<file path="src/rtl/mem_pkg.sv">
// mem_pkg: shared types and default ROM/RAM region map for memory bus decoders
// Provides the controller state enum plus default address width, base, mask and wait constants.
package mem_pkg;
  typedef enum logic [1:0] {IDLE, ACCESS, DONE} region_state_e;
  localparam int MEM_ADDR_W = 13;
  localparam int MEM_WAIT_W = 4;
  localparam logic [MEM_ADDR_W-1:0] RAM_BASE = 13'h1800;
  localparam logic [MEM_ADDR_W-1:0] RAM_MASK = 13'h1800;
  localparam logic [MEM_ADDR_W-1:0] ROM_BASE = 13'h0000;
  localparam logic [MEM_ADDR_W-1:0] ROM_MASK = 13'h0000;
  localparam logic [MEM_WAIT_W-1:0] RAM_WAIT = 4'd0;
  localparam logic [MEM_WAIT_W-1:0] ROM_WAIT = 4'd2;
endpackage

</file>
<file path="src/rtl/mem_region_ctrl_if.sv">
// mem_region_ctrl_if: request/response bundle between a CPU bus controller and the region controller
// master drives req_valid/req_addr/req_we; slave drives busy/sel/sel_we/ready/err.
interface mem_region_ctrl_if #(
  parameter int ADDR_W = 13,
  parameter int NUM_REG = 2
);
  logic req_valid;
  logic [ADDR_W-1:0] req_addr;
  logic req_we;
  logic busy;
  logic [NUM_REG-1:0] sel;
  logic sel_we;
  logic ready;
  logic err;
  modport master(output req_valid, req_addr, req_we, input busy, sel, sel_we, ready, err);
  modport slave(input req_valid, req_addr, req_we, output busy, sel, sel_we, ready, err);
endinterface

</file>
<file path="src/rtl/region_match.sv">
// region_match: priority base/mask address decoder, lowest matching region wins
// Ports: addr, packed base/mask (slice 0 = LSBs) in; one-hot hit and hit_valid out. Purely combinational.
module region_match #(
  parameter int ADDR_W = 13,
  parameter int NUM_REG = 2
) (
  input  logic [ADDR_W-1:0]         addr,
  input  logic [NUM_REG*ADDR_W-1:0] base,
  input  logic [NUM_REG*ADDR_W-1:0] mask,
  output logic [NUM_REG-1:0]        hit,
  output logic                      hit_valid
);
  logic [NUM_REG-1:0] match;
  for (genvar g = 0; g < NUM_REG; g++) begin : g_match
    assign match[g] = ((addr ^ base[g*ADDR_W +: ADDR_W]) & mask[g*ADDR_W +: ADDR_W]) == '0;
  end
  // isolating the lowest set bit gives the priority winner as a one-hot
  assign hit = match & (~match + NUM_REG'(1));
  assign hit_valid = |match;
endmodule

</file>
<file path="src/rtl/mem_region_ctrl.sv">
// mem_region_ctrl: registered region decoder with per-region wait states and ready/err completion
// Ports: clk, rst_n (async active-low), bus (slave modport: req_valid/req_addr/req_we in; busy/sel/sel_we/ready/err out).
module mem_region_ctrl
  import mem_pkg::*;
#(
  parameter int ADDR_W = MEM_ADDR_W,
  parameter int NUM_REG = 2,
  parameter int WAIT_W = MEM_WAIT_W,
  parameter logic [NUM_REG*ADDR_W-1:0] REGION_BASE = {ROM_BASE, RAM_BASE},
  parameter logic [NUM_REG*ADDR_W-1:0] REGION_MASK = {ROM_MASK, RAM_MASK},
  parameter logic [NUM_REG*WAIT_W-1:0] REGION_WAIT = {ROM_WAIT, RAM_WAIT}
) (
  input logic clk,
  input logic rst_n,
  mem_region_ctrl_if.slave bus
);
  region_state_e state, state_n;
  logic [NUM_REG-1:0] hit, sel_n;
  logic hit_valid, we_n, unm, unm_n;
  logic [WAIT_W-1:0] cnt, cnt_n, hit_wait;
  region_match #(.ADDR_W(ADDR_W), .NUM_REG(NUM_REG)) u_match (
    .addr(bus.req_addr),
    .base(REGION_BASE),
    .mask(REGION_MASK),
    .hit(hit),
    .hit_valid(hit_valid)
  );
  // hit is one-hot or zero, so OR-ing gated slices selects the winner's wait count (0 when unmapped)
  always_comb begin
    hit_wait = '0;
    for (int i = 0; i < NUM_REG; i++) hit_wait |= hit[i] ? REGION_WAIT[i*WAIT_W +: WAIT_W] : '0;
  end
  always_comb begin
    state_n = state;
    cnt_n = cnt;
    sel_n = bus.sel;
    we_n = bus.sel_we;
    unm_n = unm;
    case (state)
      IDLE: if (bus.req_valid) begin
        state_n = ACCESS;
        sel_n = hit;
        we_n = bus.req_we;
        cnt_n = hit_wait;
        unm_n = !hit_valid;
      end
      ACCESS: begin
        state_n = cnt == '0 ? DONE : ACCESS;
        cnt_n = cnt == '0 ? cnt : cnt - WAIT_W'(1);
      end
      DONE: begin
        state_n = IDLE;
        sel_n = '0;
        we_n = 1'b0;
        unm_n = 1'b0;
      end
      default: state_n = IDLE;
    endcase
  end
  always_ff @(posedge clk or negedge rst_n) begin
    if (!rst_n) begin
      state <= IDLE;
      cnt <= '0;
      bus.sel <= '0;
      bus.sel_we <= 1'b0;
      unm <= 1'b0;
    end else begin
      state <= state_n;
      cnt <= cnt_n;
      bus.sel <= sel_n;
      bus.sel_we <= we_n;
      unm <= unm_n;
    end
  end
  // decoded purely from registered state, so no input reaches an output combinationally
  assign bus.busy = state != IDLE;
  assign bus.ready = state == DONE;
  assign bus.err = state == DONE && unm;
endmodule

</file>
<file path="src/flat_wrapper.sv">
// flat-port wrapper written by rule: the top's interface ports become plain ports
module mem_region_ctrl_flat import mem_pkg::*;
#(
  parameter int ADDR_W = MEM_ADDR_W,
  parameter int NUM_REG = 2,
  parameter int WAIT_W = MEM_WAIT_W,
  parameter logic [NUM_REG*ADDR_W-1:0] REGION_BASE = {ROM_BASE, RAM_BASE},
  parameter logic [NUM_REG*ADDR_W-1:0] REGION_MASK = {ROM_MASK, RAM_MASK},
  parameter logic [NUM_REG*WAIT_W-1:0] REGION_WAIT = {ROM_WAIT, RAM_WAIT}
)
  (clk, rst_n, bus_req_valid, bus_req_addr, bus_req_we, bus_busy, bus_sel, bus_sel_we, bus_ready, bus_err);
  mem_region_ctrl_if #(.ADDR_W(ADDR_W), .NUM_REG(NUM_REG)) bus_i ();
  input logic clk;
  input logic rst_n;
  input wire logic [$bits(bus_i.req_valid)-1:0] bus_req_valid;
  input wire logic [$bits(bus_i.req_addr)-1:0] bus_req_addr;
  input wire logic [$bits(bus_i.req_we)-1:0] bus_req_we;
  output wire logic [$bits(bus_i.busy)-1:0] bus_busy;
  output wire logic [$bits(bus_i.sel)-1:0] bus_sel;
  output wire logic [$bits(bus_i.sel_we)-1:0] bus_sel_we;
  output wire logic [$bits(bus_i.ready)-1:0] bus_ready;
  output wire logic [$bits(bus_i.err)-1:0] bus_err;
  assign bus_i.req_valid = bus_req_valid;
  assign bus_i.req_addr = bus_req_addr;
  assign bus_i.req_we = bus_req_we;
  assign bus_busy = bus_i.busy;
  assign bus_sel = bus_i.sel;
  assign bus_sel_we = bus_i.sel_we;
  assign bus_ready = bus_i.ready;
  assign bus_err = bus_i.err;
  mem_region_ctrl #(.ADDR_W(ADDR_W), .NUM_REG(NUM_REG), .WAIT_W(WAIT_W), .REGION_BASE(REGION_BASE), .REGION_MASK(REGION_MASK), .REGION_WAIT(REGION_WAIT)) u_core (.clk(clk), .rst_n(rst_n), .bus(bus_i));
endmodule
</file>
<file path="config.mk">
export PLATFORM = ihp-sg13g2
export DESIGN_NAME = mem_region_ctrl_flat
export DESIGN_NICKNAME = d
export VERILOG_FILES = /design/src/rtl/mem_pkg.sv /design/src/rtl/mem_region_ctrl_if.sv /design/src/rtl/region_match.sv /design/src/rtl/mem_region_ctrl.sv /design/src/flat_wrapper.sv
export SDC_FILE = /design/constraint.sdc
export NUM_CORES = 1
export LEC_CHECK = 0
export BUFFER_PORTS_ARGS = -buffer_cell sg13g2_buf_4
export CORE_AREA = 20 20 83 86
export CTS_CLUSTER_SIZE = 5
export DETAILED_ROUTE_END_ITERATION = 6
export DIE_AREA = 0 0 103 106
export GPL_TIMING_DRIVEN = 0
export MAX_ROUTING_LAYER = Metal4
export PLACE_DENSITY_LB_ADDON = 0.15
export REMOVE_ABC_BUFFERS = 1
export SLEW_MARGIN = 20
export SYNTH_ARGS = -nofsm -noshare
export SYNTH_HDL_FRONTEND = slang
export SYNTH_SLANG_ARGS = --single-unit
</file>
<file path="constraint.sdc">
create_clock -name clk -period 1 [get_ports clk]
set_clock_uncertainty 0.1 [all_clocks]
set_input_delay 0.15 -clock clk [delete_from_list [all_inputs] [get_ports clk]]
set_output_delay 0.15 -clock clk [all_outputs]
set_load 0.05 [all_outputs]
</file>
======== Yosys cells after proc, flatten, opt, wreduce, memory -nomap -nowiden ========
Cells that the tools add are included.
storage, ports and cells
  bits of input ports ..................... 17
  flip-flop bits (word level) ............. 10
  output and inout port bits .............. 6
  word-level logic and storage cells ...... 36
operators by class
  muxes and demuxes ....................... 13
  bitwise operators ....................... 3
  equal/unequal tests ..................... 4
  $add $sub $neg .......................... 2
  reduce and logical (&&, ||, !) cells .... 9
operator list
  kind                 number
  $logic_not 13->1     1
  $mux 2               4
  $mux 4               2
  $pmux 2 s2           2
  $pmux 4 s2           1
  $reduce_bool 2->1    3
  $logic_not 4->1      1
  $ne 2x2->1 const B   2
  $not 2->2            2
  $pmux 1 s2           2
  $sub 4x1->4 const B  1
  $reduce_and 3->1     1
  $add 2x1->2 const B  1
  $and 2x2->2          1
  $eq 2x1->1 const B   1
  $eq 2x2->1 const B   1
  $logic_not 2->1      1
  $mux 1               2
  $reduce_and 2->1     1
  $logic_and 1x1->1    1

======== Logic depth before layout (Yosys ltp) ========
Gate-level depths: netlist of run 1.
  word-level depth ........................ 8
  depth in mapped cells ................... 4
  gate-level depth less buffers ........... 3

======== Cells and area by module ========
Synthesis of run 1 repeated with hierarchy kept, for this count alone.
unflattened totals
  cell total of the unflattened synthesis .. 105
  area total of the unflattened synthesis .. 1563.4 um2
modules (own cells, without submodules)
  module           cells an instance  sequential area each (um2)  instances  area an instance (um2)
  mem_region_ctrl  57                 489.9                       1          965.1
  region_match     48                 0.0                         1          598.3

======== Worst setup path before layout of run 1 ========
No wires, ideal clock.
  path kind ............................... register -> output
  start point ............................. register u_core.state[1]
  end point ............................... output port bus_ready
  buffers on the path ..................... 1
  required time ........................... 750 ps
  cell stages (with the launch flop) ...... 4
  data arrival time ....................... 633 ps
  slack ................................... 117 ps
  path through ............................ dfrbpq_1 > buf_8 > inv_1 > nor2_1
on the way
  word-level cells in the longest chain between the ends .. 1
ends and longest elaborated chain
  what                    line                   text
  start, declared         mem_region_ctrl.sv:17  region_state_e state, state_n;
  start signal, assigned  mem_region_ctrl.sv:68  state <= state_n;
  $eq 2x2->1              mem_region_ctrl.sv:77  assign bus.ready = state == DONE;
  end, declared           flat_wrapper.sv:21     output wire logic [$bits(bus_i.ready)-1:0] bus_ready;
No other way between the ends.

======== Final worst setup path of run 1 ========
  start point ............................. register u_core.state[0]
  end point ............................... output port bus_busy
on the way
  word-level cells in the longest chain between the ends .. 1
ends and longest elaborated chain
  what               line                   text
  $reduce_bool 2->1  mem_region_ctrl.sv:76  assign bus.busy = state != IDLE;
  end, declared      flat_wrapper.sv:18     output wire logic [$bits(bus_i.busy)-1:0] bus_busy;
No other way between the ends.

==> results.txt, run 1 <==
The repair_antennas step left the layout with diodes totalling 0. For the initial antenna violation count, the log shows 0. The worst setup path is of the reg2out kind. By instance count, the cell type seen most on the critical path is sg13g2_buf_4. The logs give 0 for the number of pins with negative max-slew slack in the final report and 0 for the post-CTS setup repair buffer count. For the last weighted congestion value of the routability-driven placer, the log shows 0.588. The tools report the CTS H-tree depth as 1. Data arrives at the worst endpoint at 0.67 ns. The minimum clock period is 0.923 ns, and the data required time at the worst endpoint is 0.75 ns. The detail route stage leaves a number of antenna-violating nets equal to 0. Setup violations remaining at the end of the flow were counted as 0. The tools report the die area as 10900 um^2.

The clock reaches the later pin of the worst-skew pair after 0.16 ns. The critical path goes through buf_4, or2_1, buf_4. The share of power burned in registers is 48.7%.

After technology mapping, the gate count stands at 52. The startpoint identified for the worst register-to-register timing path is u_core.cnt[1]$_DFFE_PN0P_. Cell-internal power: 0.00101 W.

The tools report the number of fillers in the final layout as 261. The flow ran to the end, and the final reports show no timing, DRC or antenna violations. The post-synthesis instance area is 875 um^2.

The cell family contributing the most delay on the critical path is buffers and inverters. Summed over all layers, the global routing overflow is 0. The first TritonRoute pass finished after 4 iterations.

Along the worst path, the maximum fanout reaches 8. Compared with the post-synthesis result, the final layout area differs by 18.5%. Type of origin of the critical path: a register. The combinational cell fraction of total power is 42.1%, and the global-route total usage across every layer is 3.37%. The routed layout has 384 vias. The main combinational cell family by area after synthesis is simple AND/OR/NAND/NOR gates. The tools report the launching element of the worst setup path as u_core.state[0]$_DFFE_PN0P_.

For this run, design rule violations remaining after detail routing come to 0. The tools report the total of warnings raised by yosys as 1. Max-fanout violation count: 0. The root buffer cell is sg13g2_buf_2.

Cells with a size suffix above 1 make up 27.3% of the layout. The area of all placed cells without fillers was 1040 um^2; the per-instance average area after synthesis was 16.8 um^2. The count of unique library cells instantiated by Yosys was 22. The run gives 90.9% as the worst slew margin relative to its limit. Leaving out fill and tap cells, the most frequent cells in the layout are sg13g2_buf_4 (12), sg13g2_dfrbpq_1 (8), sg13g2_o21ai_1 (7).

The run gives 3 as the number of buffers added by the clock tree synthesis step. The clock sink count came out at 9. Dividing the detail-routed via count by the number of cells gives 5.82. Of the post-synthesis cell area, the part taken by muxes is 0%. For this run, the slowest stage of the critical path takes 0.21 ns. The share of total power dissipated in the clock network is 9.3%. IR analysis of the VDD net gives a maximum drop of 0.00990 V.

The tightest min-delay check is of the in2async type. Final hold violation count: 0. The count of hold-fix buffers inserted at cts was 0.

After synthesis the netlist holds a flip-flop and latch count of 9. Endpoint class of the critical path: an output port. The total stage count of the critical path was 3.

The count of buffers added on input and output ports is 10. The post-synthesis share of cell area spent on and, or, nand and nor gates was 23.2%; the number of tap instances was 0. The via count of the first global-routing pass was 468. Most common library cell in the layout ignoring fill and taps: sg13g2_buf_4.

The worst reg2reg path depth was 3. Summing all placed instances gives a cell area of 987 um^2. The run gives 16 as the number of placement rows. After clock tree synthesis, the clock-pin slew on the worst setup and hold paths is 0.05 ns. Library cell contributing the largest single delay on the critical path: sg13g2_dfrbpq_2. Summing the areas of all xor and xnor instances in the mapped netlist gives 1.66% of the synthesized area.

Setup repair after global routing left no endpoint under its margin. Pin placement for this block handled 23 I/O pins. Derived from the worst setup path, the maximum achievable clock frequency is 1080 MHz. The tools report the final wirelength as 1.63 mm. TritonCTS built the clock tree. The tools report the number of violations of the max-capacitance limit as 0. Summed over all cells, the static leakage comes to 176 nW.

The floorplan step defined a core boundary enclosing 3770 um^2. The actual transition at the worst max-transition pin works out to 0.227 ns. The switching power as a share of total power was 34.7%. The sequential element share of the synthesized area is 50.4%, and the detail-routed net length per standard cell is 24.7 um. Initial cell density of the core: 23.2%. The analysis attributes to net switching a power of 0.000535 W. After the first detailed-routing iteration, the DRC count stood at 21. Largest net degree at the start of global routing: 9. The first global-routing pass estimated 2.76 mm of wire.

After the last flow step, the layout net total stands at 84. Die extent in y: 106 um. Detailed placement ended at an HPWL of 1.28 mm. Fraction of the cycle the final worst path needs: 92.3%. For the final routed database, the setup TNS stands at 0 ns.

The run gives 2 as the number of buffers on the longest clock path. Measured along the x axis, the die boundary spans 103 um. Total power per unit cell area: 1490 nW/um^2. The buffers plus inverters on the worst setup path is 2. The synthesized netlist devotes 15.8% of its cell area to compound gates.
==> sequential cells by signal (all words and copies together), names as in the netlist <==
register / cells
u_core.bus.sel_we: 1
u_core.cnt: 4
u_core.state: 2
u_core.bus.sel: 2
==> final timing paths <==
kind | endpoint | slack [ns]
min in group clk | u_core.bus.sel_we$_DFFE_PN0P_ | 0.10
hold reg to reg | u_core.bus.sel_we$_DFFE_PN0P_ | 0.21
setup reg to reg | u_core.cnt[1]$_DFFE_PN0P_ | 0.11
setup / recovery | bus_busy | 0.08
max in group asynchronous | u_core.cnt[3]$_DFFE_PN0P_ | 0.44
hold / removal | u_core.state[0]$_DFFE_PN0P_ | 0.07
==> cell usage after synthesis <==
cell,n,area share [%]
sg13g2_dfrbpq_1,9,50
sg13g2_a21o_1,1,1.5
sg13g2_and2_1,1,1.0
sg13g2_inv_1,3,1.9
sg13g2_o21ai_1,7,7.3
sg13g2_nor2_1,4,3.3
sg13g2_nor4_1,1,1.2
sg13g2_or4_1,1,1.7
sg13g2_nor3_1,2,2.1
sg13g2_buf_8,2,5.4
sg13g2_tielo,1,0.83
sg13g2_nand2_1,5,4.1
sg13g2_a221oi_1,2,3.3
sg13g2_or2_1,1,1.0
sg13g2_a22oi_1,3,3.7
sg13g2_buf_1,1,0.83
sg13g2_nand3_1,1,1.0
sg13g2_and3_1,1,1.5
sg13g2_nor2b_2,2,2.9
sg13g2_nand2b_1,2,2.1
sg13g2_nand4_1,1,1.2
sg13g2_xor2_1,1,1.7
==> per-stage QoR <==
| stage | total power (W) | hold WS [ns] | utilization [%] | cells | setup WS (ns) |
|---|---|---|---|---|---|
| 2_1_floorplan | 0.00116 | 0.147 | - | 49 | 0.0903 |
| 3_3_place_gp | 0.00138 | 0.201 | 25.6 | 59 | 0.0550 |
| 3_5_place_dp | 0.00139 | 0.203 | 26.2 | 62 | 0.0190 |
| 4_1_cts | 0.00154 | 0.0657 | 27.1 | 66 | 0.0207 |
| 5_1_grt | 0.00165 | 0.0598 | 27.5 | 66 | 0.0291 |
| 6_report | 0.00154 | 0.0689 | 27.5 | 66 | 0.0769 |
==> metal layers <==
layer | GRT usage [%] | vias up | routed length [um]
Metal1 | - | 214 | -
Metal2 | 5.52 | 168 | 894
Metal3 | 4.25 | 2 | 732
Metal4 | 0 | 0 | 5
Metal5 | - | - | 0
==> power groups by stage <==
stage	registers [W]	logic (W)	clock network, W
finish	0.000750	0.000649	0.000143
floorplan	0.000856	0.000305	0
detailed placement	0.000754	0.000632	0
CTS	0.000745	0.000645	0.000147
global placement	0.000805	0.000573	0
global route	0.000765	0.000718	0.000163
==> logic make-up (layout without fill, tap and decap cells) <==
kind of cell,after synthesis,after routing
other,1,1
flip-flops,9,9
AND/OR/NAND/NOR,22,22
XOR/XNOR,1,1
buffers and inverters,6,20
AO/OA/AOI/OAI,13,13
==> what timing repair did <==
| item | in CTS | in global routing |
|---|---|---|
| endpoints found under the setup margin | 1 | 2 |
| gates cloned | 0 | 0 |
| pin swaps | 0 | 0 |
| resized for setup | 2 | 3 |
==> final cells by class <==
type / instances / area (um^2) / share of cell area, %
tie: 1 / 7.26 / 0.701
clock inverter: 1 / 5.44 / 0.525
clock buffer: 3 / 27.2 / 2.63
sequential: 9 / 443 / 42.7
inverter: 3 / 16.3 / 1.58
timing repair buffer: 13 / 181 / 17.5
multi-input combinational: 36 / 356 / 34.3
(Power assumes the default switching activity.)
==> run 2: changes to the inputs <==
CTS_CLUSTER_SIZE = unset   (was 5)
GPL_TIMING_DRIVEN = 1   (was 0)
==> results.txt, run 2 (same netlist as run 1, synthesis figures left out) <==
The run finished with clean final reports. The number of DRC markers after the initial detailed-route iteration is 14, and the number of diodes added for antenna fixing is 0. The share of power burned in the clock network came out at 9.3%. The flip-flop count of the largest register after layout was 4; the die extent in y was 106 um. The die extent in x came out at 103 um.

Setup repair after global routing left no endpoint under its margin. IR analysis of the VDD net gives a maximum drop of 0.00825 V. The via total after detailed routing is 398. For the number of placement rows, the log shows 16. In this run, the combinational gates consume 40.8% of the power. In this run the clock root is driven by a sg13g2_buf_2. In this run the deepest clock path goes through 2 buffers. For the pin with the worst max-slew slack, the measured transition is 0.206 ns. The run gives 0 as the number of pins with negative max-slew slack in the final report.

Max-fanout violation count: 0. Critical path class: reg2out. The detailed-route vias per instance is 5.94. During I/O placement, the number of pins put on the boundary was 23.

Dividing the final minimum period by the clock period gives 91.5%. The register with the most flip-flops was u_core.cnt. The largest registers in the layout are u_core.cnt x4, u_core.bus.sel x2, u_core.state x2. First-pass GRT wire length: 2.54 mm. The logs give 0 for the number of antenna-violating nets in the routed design and 0.00100 W for the cell-internal power. For the worst hold slack, the log shows 0.0770 ns. The type of origin of the critical path is a register. The worst slew margin relative to its limit is 91.8%.

The initial antenna violation count is 0. For the Metal3 routed wirelength, the log shows 700 um. For the final hold violation count, the log shows 0. Input and output buffers added on the ports amount to 10. Total setup violations reported at the end of the flow: 0.

For this block, wires on Metal2 add up to 866 um. Compared with the post-synthesis result, the final layout area differs by 19.3%. The number of violations of the max-capacitance limit was 0.

In this run switching power makes up 34.8% of total power. The detail-routed net length per standard cell came out at 23.7 um. At the worst endpoint, the arrival time is 0.66 ns.

The final wirelength was 1.59 mm; the detailed-routed wire length on Metal4 was 23 um. In this run the static leakage power is 173 nW. The min-delay analysis places its worst path in the category in2async. Largest net degree at the start of global routing: 9.

The HPWL after detailed placement is 1.28 mm. Adding up every negative setup slack in the final design gives 0 ns. The die covers 10900 um^2. The final layout contains 85 nets. The total power per unit cell area was 1480 nW/um^2. The run gives 0 as the number of tap instances. The tools report the CTS H-tree depth as 1. The run gives 272 as the number of fillers in the final layout. Leaving out fill and tap cells, the most frequent cell in the layout is sg13g2_buf_4. The analysis attributes to net switching a power of 0.000536 W. The detailed-routing iteration count for the pre-antenna-repair pass is 4. After detailed routing, no signal wire sits above Metal4. The initial cell density of the core is 23.2%.

Of the total power, registers draw 49.9%. For this run, design rule violations remaining after detail routing come to 0. For this run the aggregate overflow at the end of global routing stands at 0.

Across every metal layer, demand over resource in global routing totals 3.23%. The total area inside the core boundary comes to 3770 um^2. TritonCTS built the clock tree. The logs give 427 for the via count of the first global-routing pass and 0 for the count of hold-fix buffers inserted at cts. TritonCTS created 3 clock buffers. The endpoint class of the critical path is an output port. In the layout the commonest cells are sg13g2_buf_4 (9), sg13g2_o21ai_1 (7), sg13g2_dfrbpq_1 (7).

For the worst-skew pair, the clock arrives at the later sink with an insertion delay of 0.16 ns. At the end of routability-driven placement, the weighted congestion stood at 0.588. The minimum clock period is 0.915 ns.

Cells with a size suffix above 1 make up 26.9% of the layout. The clock edge transition at the registers on the reported setup and hold paths was 0.06 ns; the overall power after layout was 0.00154 W. The data required time at the worst endpoint was 0.75 ns; the clock sink count was 9.

The largest driver fanout on the critical path was 8; the fmax was 1090 MHz.
==> run 2: changes by cell type in the layout (fill, tap and decap cells not counted), sizes merged <==
cell  change
buf       +1
==> run 2: worst max-delay path: stages, from the launching register on <==
cell	delay [ns]
sg13g2_dfrbpq_2	0.23
sg13g2_buf_1	0.10
sg13g2_nor2_2	0.08
sg13g2_buf_8	0.10
==> run 2: area by class of cell <==
class	instances	area, um^2	area share (%)
clock inverter	1	5.44	0.522
multi-input combinational	36	359	34.4
inverter	3	16.3	1.57
sequential	9	445	42.6
timing repair buffer	14	183	17.6
clock buffer	3	27.2	2.61
tie	1	7.26	0.696
==> run 2: final timing paths <==
kind	start	to	slack, ns	cells past startpoint
max in group asynchronous	rst_n	u_core.cnt[3]$_DFFE_PN0P_	0.51	2
min in group clk	bus_req_we	u_core.bus.sel_we$_DFFE_PN0P_	0.09	3
worst max-delay path	u_core.state[0]$_DFFE_PN0P_	bus_ready	0.09	3
worst max register to register	u_core.cnt[2]$_DFFE_PN0P_	u_core.cnt[1]$_DFFE_PN0P_	0.13	3
worst min register to register	u_core.cnt[3]$_DFFE_PN0P_	u_core.cnt[3]$_DFFE_PN0P_	0.22	1
worst min-delay path	rst_n	u_core.cnt[0]$_DFFE_PN0P_	0.08	1
==> run 2: power by group through the flow <==
stage	Clock (W)	Combinational, W	Sequential [W]
floorplan	0	0.000305	0.000856
global placement	0	0.000626	0.000773
detailed placement	0	0.000610	0.000778
CTS	0.000151	0.000621	0.000771
global route	0.000164	0.000699	0.000785
finish	0.000143	0.000628	0.000768
==> run 2: metal layers <==
metal	vias up	global-route usage, %
Metal1	218	-
Metal5	-	-
Metal2	174	5.47
Metal3	6	3.95
Metal4	0	0
==> run 2: repair_timing <==
action,in CTS,in global routing
endpoints found under the setup margin,1,1
resized for setup,2,2
setup buffers,0,0
pin swaps,0,0
endpoints found under the hold margin,0,0
==> run 2: per-stage QoR <==
stage / util, % / std cells / setup slack (ns) / area (um^2)
final: 27.6 / 67 / 0.0850 / 1040
after floorplan: - / 49 / 0.0903 / 820
after detailed placement: 26.3 / 63 / 0.143 / 994
after global routing: 27.6 / 67 / 0.0169 / 1040
after CTS: 27.3 / 67 / 0.0284 / 1030
after global placement: 26.3 / 63 / 0.103 / 994
